$ cat src/rtl/mem_arbiter.sv
// rtl/mem_arbiter.sv - registered fixed-priority arbiter for the shared video/CPU memory port
// Downloader beats eraser beats VTL, except that a VTL starved for MAX_WAIT lost arbitrations wins outright.
module mem_arbiter #(
  parameter int ADDR_W   = 25,
  parameter int RD_LAT   = 2,
  parameter int MAX_WAIT = 8
) (
  input  logic              F14Mx2,
  input  logic              reset_n,
  input  logic              ldr_req,
  input  logic              ldr_we,
  input  logic [ADDR_W-1:0] ldr_addr,
  input  logic [7:0]        ldr_wdata,
  output logic              ldr_ack,
  input  logic              ers_req,
  input  logic              ers_we,
  input  logic [ADDR_W-1:0] ers_addr,
  input  logic [7:0]        ers_wdata,
  output logic              ers_ack,
  input  logic              vdc_req,
  input  logic              vdc_we,
  input  logic [ADDR_W-1:0] vdc_addr,
  input  logic [7:0]        vdc_wdata,
  output logic              vdc_ack,
  output logic [7:0]        rdata,
  output logic [ADDR_W-1:0] mem_addr,
  output logic [7:0]        mem_din,
  output logic              mem_wr,
  input  logic [7:0]        mem_dout,
  output logic [1:0]        owner,
  output logic              busy
);

  typedef enum logic [1:0] {S_IDLE, S_ACCESS, S_DONE} state_t;

  localparam logic [2:0] ACC_LAST = 3'(RD_LAT - 1);
  localparam logic [7:0] WAIT_MAX = 8'(MAX_WAIT);
  localparam logic [1:0] OWN_NONE = 2'd0;
  localparam logic [1:0] OWN_LDR  = 2'd1;
  localparam logic [1:0] OWN_ERS  = 2'd2;
  localparam logic [1:0] OWN_VDC  = 2'd3;

  state_t            state, state_d;
  logic [2:0]        acc_cnt, acc_cnt_d;
  logic [7:0]        wait_cnt, wait_cnt_d;
  logic              op_we, op_we_d;
  logic [1:0]        owner_d, grant;
  logic              busy_d, mem_wr_d;
  logic [ADDR_W-1:0] mem_addr_d, sel_addr;
  logic [7:0]        mem_din_d, sel_wdata, rdata_d;
  logic              sel_we;
  logic [2:0]        ack_d;

  always_comb begin
    grant = OWN_NONE;
    if (vdc_req && wait_cnt == WAIT_MAX) grant = OWN_VDC;
    else if (ldr_req)                    grant = OWN_LDR;
    else if (ers_req)                    grant = OWN_ERS;
    else if (vdc_req)                    grant = OWN_VDC;
  end

  always_comb begin
    sel_addr  = vdc_addr;
    sel_wdata = vdc_wdata;
    sel_we    = vdc_we;
    case (grant)
      OWN_LDR: begin sel_addr = ldr_addr; sel_wdata = ldr_wdata; sel_we = ldr_we; end
      OWN_ERS: begin sel_addr = ers_addr; sel_wdata = ers_wdata; sel_we = ers_we; end
      default: ;
    endcase
  end

  always_comb begin
    state_d    = state;
    acc_cnt_d  = acc_cnt;
    wait_cnt_d = wait_cnt;
    op_we_d    = op_we;
    owner_d    = owner;
    busy_d     = busy;
    mem_addr_d = mem_addr;
    mem_din_d  = mem_din;
    mem_wr_d   = 1'b0;
    rdata_d    = rdata;
    ack_d      = 3'b000;
    case (state)
      S_IDLE: begin
        if (grant != OWN_NONE) begin
          state_d    = S_ACCESS;
          acc_cnt_d  = 3'd0;
          owner_d    = grant;
          busy_d     = 1'b1;
          mem_addr_d = sel_addr;
          mem_din_d  = sel_wdata;
          mem_wr_d   = sel_we;
          op_we_d    = sel_we;
          // Starvation count only advances on arbitrations that VTL actually lost.
          if (grant == OWN_VDC)
            wait_cnt_d = 8'd0;
          else if (vdc_req && wait_cnt != WAIT_MAX)
            wait_cnt_d = wait_cnt + 8'd1;
        end
      end
      S_ACCESS: begin
        if (acc_cnt == ACC_LAST) begin
          // Capture read data and raise ack on the same edge so both are valid in DONE.
          state_d = S_DONE;
          if (!op_we) rdata_d = mem_dout;
          ack_d[owner - 2'd1] = 1'b1;
        end else begin
          acc_cnt_d = acc_cnt + 3'd1;
        end
      end
      S_DONE: begin
        state_d = S_IDLE;
        owner_d = OWN_NONE;
        busy_d  = 1'b0;
      end
      default: state_d = S_IDLE;
    endcase
  end

  always_ff @(posedge F14Mx2 or negedge reset_n) begin
    if (!reset_n) begin
      state    <= S_IDLE;
      acc_cnt  <= 3'd0;
      wait_cnt <= 8'd0;
      op_we    <= 1'b0;
      owner    <= OWN_NONE;
      busy     <= 1'b0;
      mem_addr <= '0;
      mem_din  <= 8'd0;
      mem_wr   <= 1'b0;
      rdata    <= 8'd0;
      ldr_ack  <= 1'b0;
      ers_ack  <= 1'b0;
      vdc_ack  <= 1'b0;
    end else begin
      state    <= state_d;
      acc_cnt  <= acc_cnt_d;
      wait_cnt <= wait_cnt_d;
      op_we    <= op_we_d;
      owner    <= owner_d;
      busy     <= busy_d;
      mem_addr <= mem_addr_d;
      mem_din  <= mem_din_d;
      mem_wr   <= mem_wr_d;
      rdata    <= rdata_d;
      ldr_ack  <= ack_d[0];
      ers_ack  <= ack_d[1];
      vdc_ack  <= ack_d[2];
    end
  end

endmodule

$ cat config.mk
export PLATFORM = ihp-sg13g2
export DESIGN_NAME = mem_arbiter
export DESIGN_NICKNAME = d
export VERILOG_FILES = /design/src/rtl/mem_arbiter.sv
export SDC_FILE = /design/constraint.sdc
export NUM_CORES = 1
export LEC_CHECK = 0
export BUFFER_PORTS_ARGS = -buffer_cell sg13g2_buf_2
export CORE_UTILIZATION = 50
export DETAILED_ROUTE_END_ITERATION = 8
export PLACE_DENSITY_LB_ADDON = 0.05
export SLEW_MARGIN = 15
export SYNTH_ARGS = -nofsm -noshare
export SYNTH_HDL_FRONTEND = slang
export SYNTH_SLANG_ARGS = --single-unit
$ cat constraint.sdc
create_clock -name F14Mx2 -period 1.12 [get_ports F14Mx2]
set_input_delay 0.112 -clock F14Mx2 [delete_from_list [all_inputs] [get_ports F14Mx2]]
set_output_delay 0.112 -clock F14Mx2 [all_outputs]
set_load 0.05 [all_outputs]
---- After elaboration in Yosys (flattened, before gate mapping) ----
Cells that the tools add are included.
storage, ports and cells
  register bits after elaboration ......... 62
  bits of input ports ..................... 115
  output and inout bits ................... 48
cells by class
  $add $sub $neg .......................... 3
  magnitude comparators ................... 2
  equal/unequal tests ..................... 11
  mux-type cells .......................... 25
  bitwise logic cells ..................... 1
  reduce and logical (&&, ||, !) cells .... 14
operators by type and width
  operator             count
  $pmux 25 s2          1
  $mux 8               2
  $pmux 8 s2           1
  $mux 2               7
  $mux 3               4
  $reduce_and 3->1     3
  $add 8x1->8 const B  1
  $eq 8x4->1 const B   1
  $ne 8x4->1 const B   1
  $pmux 2 s2           2
  $reduce_bool 2->1    4
  $eq 2x2->1 const B   3
  $ne 2x2->1 const B   3
  $pmux 3 s2           1
  $reduce_and 2->1     3
  $eq 2x1->1 const B   2
  $mux 1               4
  $pmux 1 s2           2
  $add 3x1->3 const B  1
  $eq 3x1->1 const B   1
  $logic_and 1x1->1    3
  $lt 2x3->1 const B   1
  $demux 1 s2          1
  $ge 2x1->1 const B   1
  3 further kinds      3

---- Depth between registers and ports, before layout ----
Gate-level depths: netlist of run 1.
  depth after elaboration ................. 8
  gate-level depth with buffers ........... 7
  depth with buffers taken out ............ 4

---- Least setup slack after synthesis of run 1 ----
No wires, ideal clock.
  path kind ............................... flip-flop to flip-flop
  start ................................... register wait_cnt[0]
  end ..................................... register mem_addr[10]
  setup time .............................. 0.119 ns
  data arrival time ....................... 0.894 ns
  required time ........................... 1.001 ns
  setup slack ............................. 0.107 ns
  stages on the path, launching flop included .. 8
  period minus slack after synthesis ...... 1.013 ns
  cell sequence ........................... dfrbpq_1 -> buf_8 -> nor3_2 -> and4_1 -> buf_8 -> buf_8 -> a221oi_1 -> a21o_1
on the way
  cells in the longest elaborated chain, start to end .. 5
ends and longest elaborated chain
  item                                                    RTL line  RTL
  start: declaration                                      45        logic [7:0] wait_cnt, wait_cnt_d;
  start signal: assignment                                140       wait_cnt <= wait_cnt_d;
  $eq 8x4->1 *                                            56        if (vdc_req && wait_cnt == WAIT_MAX) grant = OWN_VDC;
  $logic_and 1x1->1 *                                     56
  $mux 2 *                                                56
  $eq 2x2->1, or another cell as far along                66        case (grant)
  $pmux 25 s2 / $reduce_and 2->1 (equally long branches)  -
  end signal: assignment                                  144       mem_addr <= mem_addr_d;
  end: declaration                                        26        output logic [ADDR_W-1:0] mem_addr,
Mark *: on every way between the ends. The rest lies on a longest branch, timed or not.
A chain may end at the register's enable or synchronous reset.

---- Final worst setup path of run 1 ----
  start ................................... register wait_cnt[0]
  end ..................................... register mem_addr[1]
The elaborated chain is that of the path after synthesis.

==> results of run 1 <==
how the worst max path moves through the flow:
stage	startpoint	to	slack, ns	depth (start not counted)
finish	wait_cnt[0]	mem_addr[1]	0.04	7
floorplan	wait_cnt[0]	mem_addr[10]	0.11	7
global placement	vdc_req	mem_addr[3]	-0.02	7
global route	state[1]	mem_addr[18]	-0.01	6
CTS	wait_cnt[7]	mem_addr[1]	-0.001	7
detailed placement	vdc_req	mem_addr[21]	-0.05	7
what timing repair did:
item	4_1_cts	5_1_grt
endpoints found under the setup margin	16	39
hold buffers	28	3
hold endpoints to repair	29	3
gates resized for setup	2	19
setup buffers	1	0
pin swaps	2	4
layer usage:
metal,routed length [um],share of wire [%]
Metal5,0,0
Metal3,8900,45
Metal4,747,3.8
Metal2,10200,51
stage by stage:
stage          TNS [ns]  setup WS (ns)  utilization, %  instance area, um^2
3_3_place_gp    -0.0450        -0.0184            63.4                 9390
5_1_grt         -0.0187        -0.0111            70.3                10400
2_1_floorplan         0          0.107               -                 7580
3_5_place_dp     -0.579        -0.0528            63.4                 9390
6_report              0         0.0417            70.3                10400
4_1_cts        -0.00117       -0.00117            69.3                10300
sequential cells by signal, indices dropped and copies added (netlist names):
| name | cells |
|---|---|
| mem_addr | 25 |
| mem_din | 8 |
| rdata | 8 |
| wait_cnt | 8 |
| acc_cnt | 3 |
| owner | 2 |
| state | 2 |
| busy | 1 |
| ers_ack | 1 |
| ldr_ack | 1 |
| mem_wr | 1 |
| op_we | 1 |
| vdc_ack | 1 |
area by class of cell:
class | instances | area, um^2 | share of cell area (%)
clock buffers | 17 | 392 | 3.77
repair buffers | 293 | 3040 | 29.3
clock inverters | 2 | 10.9 | 0.105
flip-flops and latches | 62 | 3040 | 29.2
inverters | 106 | 577 | 5.55
multi-input cells | 302 | 3340 | 32.1
cells in the final DEF, fill, tap and decap left out, types with 8 or more instances in the layout:
| cell | instances |
|---|---|
| dfrbpq_1 | 59 |
| buf_2 | 178 |
| o21ai_1 | 15 |
| dlygate4sd3_1 | 31 |
| buf_8 | 29 |
| a21oi_1 | 8 |
| nor3_1 | 33 |
| a21o_1 | 37 |
| buf_4 | 15 |
| inv_1 | 108 |
| nand2_1 | 44 |
| buf_1 | 57 |
| a221oi_1 | 66 |
| and2_1 | 37 |
| mux2_1 | 9 |
cells by family (layout without fill, tap and decap cells):
kind of cell,count (synthesis),count (layout)
and+or+nand+nor,165,165
AOI/OAI and AO/OA,128,128
muxes,9,9
DFF,62,62
buffers and inverters,154,418
power by group:
group	switching (mW)	internal [mW]
registers	0.370	4.29
clock network	0.653	1.08
logic	3.18	2.07
total	4.20	7.44
worst reg2reg max path: stages, from the launching register on:
cell and delay [ns]:
dfrbpq_1 0.18, nor3_2 0.11, nand4_1 0.10, buf_2 0.12, buf_2 0.09, buf_4 0.09
a221oi_1 0.16, a21o_1 0.11
==> run_results.csv, run 1 <==
group,metric,value,unit
global_route,top_usage_layer,"Metal2",
route,post_drt_wl_per_cell,25.4,um
clock_tree,cts_sinks,62,
final_layout,n_fill_cell,711,
worst_setup_path,arrival,1.29,ns
route,routed_wirelength,19900,um
global_route,groute.usage.overall,10.6,%
synth,synth_seq_area_share,40.1,%
final_layout,diodes,0,
power_and_ir_drop,ir_worst_vdd,0.0261,V
power_and_ir_drop,leakage,358,nW
worst_setup_path,cp-start-kind,"flop",
synth,synth_top_area_cell,"dfrbpq_1",
sta,hold_slack,0.0175,ns
hold_path,hp-class,"primary input to flop",
synth,synth_commonest_cells,"inv_1, a221oi_1, dfrbpq_1",
synth,synth_top_area_share,40.1,%
clock_tree,path_clk_slew,0.03,ns
flow_run,maxCapViolCount,0,
final_layout,area_growth,37.3,%
place,routabilityCongestion,0.564,
die,start_util,51.2,%
synth,syn-num-nets,633,
sta,final_hold_viol_count,0,
sta,drv_fanout,1,
synth,synth_area,7580,um^2
status,status,"finished, violations left",
route,drc,0,
sta,period_minus_slack,1.08,ns
synth,synth-simple-area-share,19.4,%
worst_setup_path,path_cells,"nor3_2 > nand4_1 > buf_2 > buf_2 > buf_4 > a221oi_1 > a21o_1",
worst_setup_path,reg2reg_depth,7,
synth,synth_seq_cells,62,
die,die_h,158,um
synth,synthMuxAreaShare,2.15,%
route,first_pass_iters,4,
global_route,antenna_found_initial,0,
synth,synth_cell_types,30,
clock_tree,insertion_delay,0.33,ns
worst_setup_path,cp.required,1.33,ns
place,port_buffers,162,
sta,setup_viol,0,
worst_setup_path,slowest_stage,"dfrbpq_1",
synth,yosysMostFrequentCell,"inv_1",
global_route,overflow,0,
global_route,gr-usage-metal3,17.1,%
worst_setup_path,reg2reg_slack,0.04,ns
route,vias,4559,
synth,synth-compound-area-share,21.9,%
place,dp_cells,731,
hold_path,hold-path-endpoint,"mem_addr[21]",
route,avgViaCountPerCell,5.83,
synth,synth_area_leaders,"dfrbpq_1, a221oi_1, inv_1",
sta,slew_violations,0,
die,taps,0,
worst_setup_path,cp-end-kind,"flop",
synth,syn_inst,518,
sta,slew_headroom,90.2,%
synth,synth_comb_area_leader,"compound AO/OA/AOI/OAI gates",
hold_path,holdPathStages,4,
final_layout,finalNetCount,897,
place,dp_hpwl,15800,um
power_and_ir_drop,cellPowerDensity,1120,nW/um^2
synth,yosys_warnings,1,
die,io_pins,163,
die,fp.dieArea,25000,um^2
die,die_w,158,um
worst_setup_path,rr_startpoint,"wait_cnt[0]",
worst_setup_path,cpMostUsedCell,"buf_2",
global_route,use_metal2,26.4,%
global_route,metal4_usage,0,%
clock_tree,cts_buffers,17,
clock_tree,htreeDepth,4,
worst_setup_path,path_max_fanout,8,
global_route,grt_max_degree,17,
worst_setup_path,crit_type,"flop to flop",
route,postRouteAntennaNets,0,
route,drtIter0Drc,243,
clock_tree,cts_buffer_depth,2,
sta,max_freq,0.927,GHz
final_layout,layout-drive-gt1-share,30.6,%
global_route,grt_pass1_vias,4629,
worst_setup_path,critPathMaxStageDelay,0.18,ns
hold_path,hold_start,"vdc_addr[21]",
worst_setup_path,worstReg2RegEnd,"mem_addr[1]",
sta,tightest_slew,0.244,ns
global_route,grt_first_pass_wirelength,30100,um
sta,fin_crit_sh,96.3,%
status,violations,"max-fanout violations",
power_and_ir_drop,total_power,11.6,mW
sta,finClkSkew,0.00580,ns
synth,yosys.area_share.xor_xnor,0,%
synth,synthFlopType,"dfrbpq_1",
die,row_count,32,
synth,syn_avg_cell_area,14.6,um^2
final_layout,instances_no_fill,782,
clock_tree,tritoncts,"done",
die,core_area,14800,um^2
clock_tree,cts_root_buffer,"buf_4",
worst_setup_path,crit_family,"buffers and inverters",
sta,rsz0062_at_grt,"true",
worst_setup_path,cp_num_buf_inv,3,
(Power assumes the default switching activity.)
==> run 2, diff against run 1 <==
Settings changed: CORE_UTILIZATION 50 to 52, PLACE_DENSITY_LB_ADDON 0.05 to 0.3.
==> run 2 against run 1 <==
  * The flow still finishes with violations (max-fanout violations)
  * Largest power group unchanged
  * Non-clock buffer count up 4
  * Via count rose by 0.97%
  * Global-route usage is 0.33 points higher
  * Sequential power about the same
  * Sequential share of layout area up 0.071 points
  * Largest cell class unchanged
  * Highest routed layer is now Metal5
  * Design area down 0.12%
  * Routed wire length is 0.27% higher
  * Total power is 1.4% lower
==> run_results.csv, run 2 (synthesized netlist as in run 1, its figures left out) <==
group,metric,value,unit
flow_run,maxCapViolCount,0,
worst_setup_path,path_max_fanout,8,
global_route,grt_max_degree,17,
clock_tree,cts_buffer_depth,2,
final_layout,regMostFlops,"mem_addr",
clock_tree,cts_buffers,17,
worst_setup_path,slowest_stage,"dfrbpq_1",
power_and_ir_drop,total_power,11.5,mW
sta,finClkSkew,0.00372,ns
route,vias,4603,
die,io_pins,163,
die,taps,0,
status,violations,"max-fanout violations",
sta,tightest_slew,0.290,ns
worst_setup_path,path_cells,"nor3_2 > and4_1 > buf_2 > buf_4 > a221oi_1 > a21o_1",
global_route,antenna_found_initial,0,
die,die_w,156,um
route,routed_wirelength,19900,um
sta,slew_violations,0,
route,avgViaCountPerCell,5.86,
worst_setup_path,cp-end-kind,"flop",
final_layout,layout-drive-gt1-share,29.8,%
die,row_count,31,
place,port_buffers,162,
global_route,grt_pass1_vias,4521,
hold_path,hp-class,"primary input to flop",
worst_setup_path,cp-start-kind,"flop",
clock_tree,path_clk_slew,0.03,ns
sta,max_freq,0.926,GHz
sta,fin_crit_sh,96.4,%
place,dp_cells,722,
power_and_ir_drop,leakage,316,nW
place,dp_hpwl,15300,um
global_route,groute.usage.overall,10.9,%
sta,final_hold_viol_count,0,
die,die_h,156,um
place,pre_cts_slack,-0.0298,ns
route,first_pass_iters,4,
route,post_drt_wl_per_cell,25.4,um
route,postRouteAntennaNets,0,
worst_setup_path,cp.required,1.34,ns
clock_tree,insertion_delay,0.33,ns
clock_tree,htreeDepth,4,
final_layout,layout_common_cells,"buf_2, inv_1, a221oi_1",
worst_setup_path,critPathMaxStageDelay,0.19,ns
sta,slew_headroom,88.4,%
global_route,grt_first_pass_wirelength,30200,um
route,drc,0,
die,start_util,53.9,%
final_layout,area_growth,37.1,%
status,status,"finished, violations left",
clock_tree,cts_root_buffer,"buf_4",
sta,worst_slack,0.0404,ns
route,drtIter0Drc,390,
worst_setup_path,arrival,1.30,ns
place,routabilityCongestion,0.568,
final_layout,mostFrequentLayoutCell,"buf_2",
die,fp.dieArea,24300,um^2
global_route,overflow,0,
sta,rsz0062_at_grt,"true",
power_and_ir_drop,cellPowerDensity,1100,nW/um^2
power_and_ir_drop,ir_worst_vdd,0.0128,V
sta,drv_fanout,1,
clock_tree,cts_sinks,62,
sta,period_minus_slack,1.08,ns
final_layout,diodes,0,
final_layout,instances_no_fill,786,
sta,setup_viol,0,
sta,setup_tns,0,ns
worst_setup_path,crit_type,"flop to flop",
final_layout,finalNetCount,901,
final_layout,largest_reg_flops,25,
die,core_area,14100,um^2
clock_tree,tritoncts,"done",
==> run 2: changes by cell type in the layout (fill, tap and decap cells not counted), sizes merged <==
cell	previous run	this run
buf	279	276
dlygate4sd3	31	38
==> run 2: area by class of cell <==
type	count	area [um^2]
Fill cell	632	3670
Clock inverter	2	10.9
Inverter	106	577
Sequential cell	62	3050
Clock buffer	17	392
Multi-Input combinational cell	302	3310
Timing Repair Buffer	297	3050
==> run 2: worst paths after layout <==
kind,start,endpoint,slack [ns],cells after the start
hold / removal,vdc_addr[4],mem_addr[4],0.02,4
min in group asynchronous,reset_n,mem_addr[23],0.07,1
max in group asynchronous,reset_n,state[0],0.71,3
setup reg to reg,wait_cnt[2],mem_addr[4],0.04,6
hold reg to reg,op_we,op_we,0.30,2
setup / recovery,wait_cnt[2],mem_addr[4],0.04,6
==> run 2: repair_timing <==
action | in CTS | in global routing
cloned | 0 | 0
hold buffers | 32 | 6
gates resized for setup | 3 | 18
hold endpoints to repair | 33 | 6
pin swaps | 0 | 6
setup endpoints to repair | 3 | 42
setup buffers | 0 | 7
==> run 2: power by group <==
group          internal, mW  total [mW]  switching, mW
registers              4.29        4.69          0.392
logic                  1.93        5.07           3.14
clock network          1.08        1.72          0.642
==> run 2: layer usage <==
| layer | wire (um) | global-route usage, % | share of wire (%) | up-vias |
|---|---|---|---|---|
| Metal4 | 895 | 0.264 | 4.5 | 5 |
| Metal3 | 8540 | 16.8 | 43 | 171 |
| Metal1 | - | - | - | 2354 |
| Metal5 | 18 | 0 | 0.090 | - |
| Metal2 | 10500 | 28.1 | 53 | 2073 |
==> run 2: critical path: cells and delay by family (launching register included) <==
kind / cells / cell delay (ns)
and+or+nand+nor: 2 / 0.29
AOI/OAI and AO/OA: 2 / 0.24
buffers and inverters: 2 / 0.23
DFF: 1 / 0.19
==> run 2: stage by stage <==
step	hold WS [ns]	util [%]	cell area, um^2
3_3_place_gp	0.289	65.6	9220
3_5_place_dp	0.293	65.6	9220
6_report	0.0203	73.9	10400
5_1_grt	0.00301	73.9	10400
2_1_floorplan	0.209	-	7580
4_1_cts	0.000531	72.2	10200
==> run 3, diff against run 2 <==
Settings changed: REMOVE_ABC_BUFFERS set to 1, SKIP_LAST_GASP set to 1.
==> run 3 against run 2 <==
  * Critical path depth rose by 1
  * The run ends with max-fanout violations, negative setup slack unresolved
  * Global-route usage rose by 0.18 points
  * Routed wire length rose by 1.4%
  * Design area fell by 0.28%
  * Critical endpoint is now mem_addr[20]
  * Maximum frequency fell by 3.7%
  * Die area did not move
  * Clock skew rose by 0.00092 ns
==> run_results.csv, run 3 (synthesized netlist as in run 1, its figures left out) <==
group,metric,value,unit
status,status,"finished, violations left",
status,violations,"max-fanout violations, negative setup slack",
die,die_w,156,um
sta,slew_headroom,90.2,%
power_and_ir_drop,ir_worst_vdd,0.0188,V
power_and_ir_drop,leakage,312,nW
place,dp_hpwl,16100,um
sta,final_hold_viol_count,0,
clock_tree,insertion_delay,0.33,ns
clock_tree,cts_buffers,17,
worst_setup_path,cp-end-kind,"flop",
route,metal2Wirelength,10200,um
route,routed_wirelength,20200,um
die,start_util,53.9,%
route,wl_metal4,1120,um
power_and_ir_drop,netSwitchingFraction,36.5,%
power_and_ir_drop,pwr-share-seq,40.2,%
flow_run,maxCapViolCount,0,
power_and_ir_drop,power_switching,4.22,mW
die,fp.dieArea,24300,um^2
clock_tree,cts_root_buffer,"buf_4",
final_layout,layout_common_cells,"buf_2, inv_1, a221oi_1",
route,vias,4623,
route,drc,0,
sta,slew_violations,0,
route,drtIter0Drc,444,
global_route,grt_first_pass_wirelength,30600,um
worst_setup_path,arrival,1.34,ns
global_route,grt_max_degree,17,
die,row_count,31,
place,port_buffers,162,
sta,worst_slack,-0.00167,ns
route,first_pass_iters,4,
sta,hold_slack,0.0144,ns
final_layout,area_growth,36.7,%
sta,period_minus_slack,1.12,ns
sta,tightest_slew,0.246,ns
clock_tree,htreeDepth,4,
final_layout,mostFrequentLayoutCell,"buf_2",
power_and_ir_drop,clkPwrFrac,14.8,%
global_route,antenna_found_initial,0,
die,taps,0,
die,die_h,156,um
final_layout,regMostFlops,"mem_addr",
die,io_pins,163,
clock_tree,path_clk_slew,0.03,ns
final_layout,n_fill_cell,661,
power_and_ir_drop,cellPowerDensity,1120,nW/um^2
global_route,groute.usage.overall,11.1,%
worst_setup_path,cp-start-kind,"flop",
sta,drv_fanout,1,
route,post_drt_wl_per_cell,25.9,um
power_and_ir_drop,combPwrFrac,45.0,%
die,core_area,14100,um^2
hold_path,hp-class,"primary input to flop",
worst_setup_path,cp.required,1.33,ns
sta,finClkSkew,0.00464,ns
clock_tree,cts_buffer_depth,2,
clock_tree,cts_sinks,62,
clock_tree,tritoncts,"done",
sta,setup_viol,1,
route,metal3_wirelength,8930,um
worst_setup_path,path_max_fanout,8,
route,postRouteAntennaNets,0,
global_route,overflow,0,
final_layout,diodes,0,
power_and_ir_drop,intPower,7.35,mW
global_route,grt_pass1_vias,4610,
final_layout,finalNetCount,896,
sta,fin_crit_sh,100,%
sta,rsz0062_at_grt,"true",
sta,setup_tns,-0.00167,ns
final_layout,largest_reg_flops,25,
place,routabilityCongestion,0.591,
worst_setup_path,crit_type,"flop to flop",
sta,max_freq,0.892,GHz
route,avgViaCountPerCell,5.92,
final_layout,layout-drive-gt1-share,30.5,%
run 3: cell types whose count changed in the layout (fill, tap and decap cells not counted), moves of 2 or more:
cell / previous run / this run
nor3_2: 4 / 2
buf_1: 56 / 54
dfrbpq_2: 5 / 2
buf_8: 24 / 27
dfrbpq_1: 57 / 60
buf_4: 13 / 18
dlygate4sd3_1: 38 / 27
nor3_1: 35 / 37
run 3: path summary, 6_finish.rpt:
kind | from | end | slack (ns) | cells after the start
setup / recovery | wait_cnt[0] | mem_addr[20] | -0.002 | 7
hold / removal | vdc_addr[17] | mem_addr[17] | 0.01 | 4
setup reg to reg | wait_cnt[0] | mem_addr[20] | -0.002 | 7
hold reg to reg | op_we | op_we | 0.32 | 2
max in group asynchronous | reset_n | mem_addr[24] | 0.72 | 3
min in group asynchronous | reset_n | mem_addr[7] | 0.02 | 1
run 3: worst max-delay path, stage by stage (launching register included):
cell and delay [ns]:
dfrbpq_2 0.19, nor3_2 0.12, nand4_1 0.11, buf_2 0.12, buf_4 0.10, buf_1 0.09, a221oi_1 0.16, a21o_1 0.11
run 3: layout make-up:
cell class | instances | area [um^2] | share of cell area [%]
clock buffers | 17 | 392 | 3.78
repair buffers | 292 | 3040 | 29.3
inverters | 106 | 577 | 5.57
multi-input cells | 302 | 3310 | 31.9
flip-flops and latches | 62 | 3040 | 29.3
clock inverters | 2 | 10.9 | 0.105
run 3: per-layer routing:
metal	global-route usage [%]	share of wire, %	vias up
Metal5	0	0	-
Metal4	0.547	5.5	0
Metal3	17.6	44	201
Metal2	27.5	50	2069
Metal1	-	-	2353
run 3: power groups by stage:
stage / Clock [mW] / Sequential [mW] / Combinational [mW]
2_1_floorplan: 0 / 5.88 / 1.83
3_3_place_gp: 0 / 4.63 / 4.89
3_5_place_dp: 0 / 4.66 / 5.07
4_1_cts: 1.73 / 4.64 / 5.12
5_1_grt: 1.84 / 4.72 / 5.61
6_report: 1.71 / 4.65 / 5.21
run 3: repair_timing:
action | in CTS | in global routing
gates resized for setup | 2 | 9
endpoints found under the setup margin | 26 | 39
endpoints found under the hold margin | 20 | 7
pin swaps | 1 | 7
setup buffers | 1 | 5
hold buffers | 20 | 7
run 3: metrics by stage:
| step | util (%) | area [um^2] | worst slack (ns) | total power [mW] | cells |
|---|---|---|---|---|---|
| detailed placement | 66.9 | 9410 | -0.0405 | 9.72 | 729 |
| CTS | 72.3 | 10200 | 0.00607 | 11.5 | 769 |
| finish | 73.7 | 10400 | -0.00167 | 11.6 | 781 |
| global route | 73.7 | 10400 | -0.0509 | 12.2 | 781 |
| floorplan | - | 6900 | -1.70 | 7.71 | 470 |
| global placement | 66.9 | 9410 | 0.0375 | 9.52 | 729 |
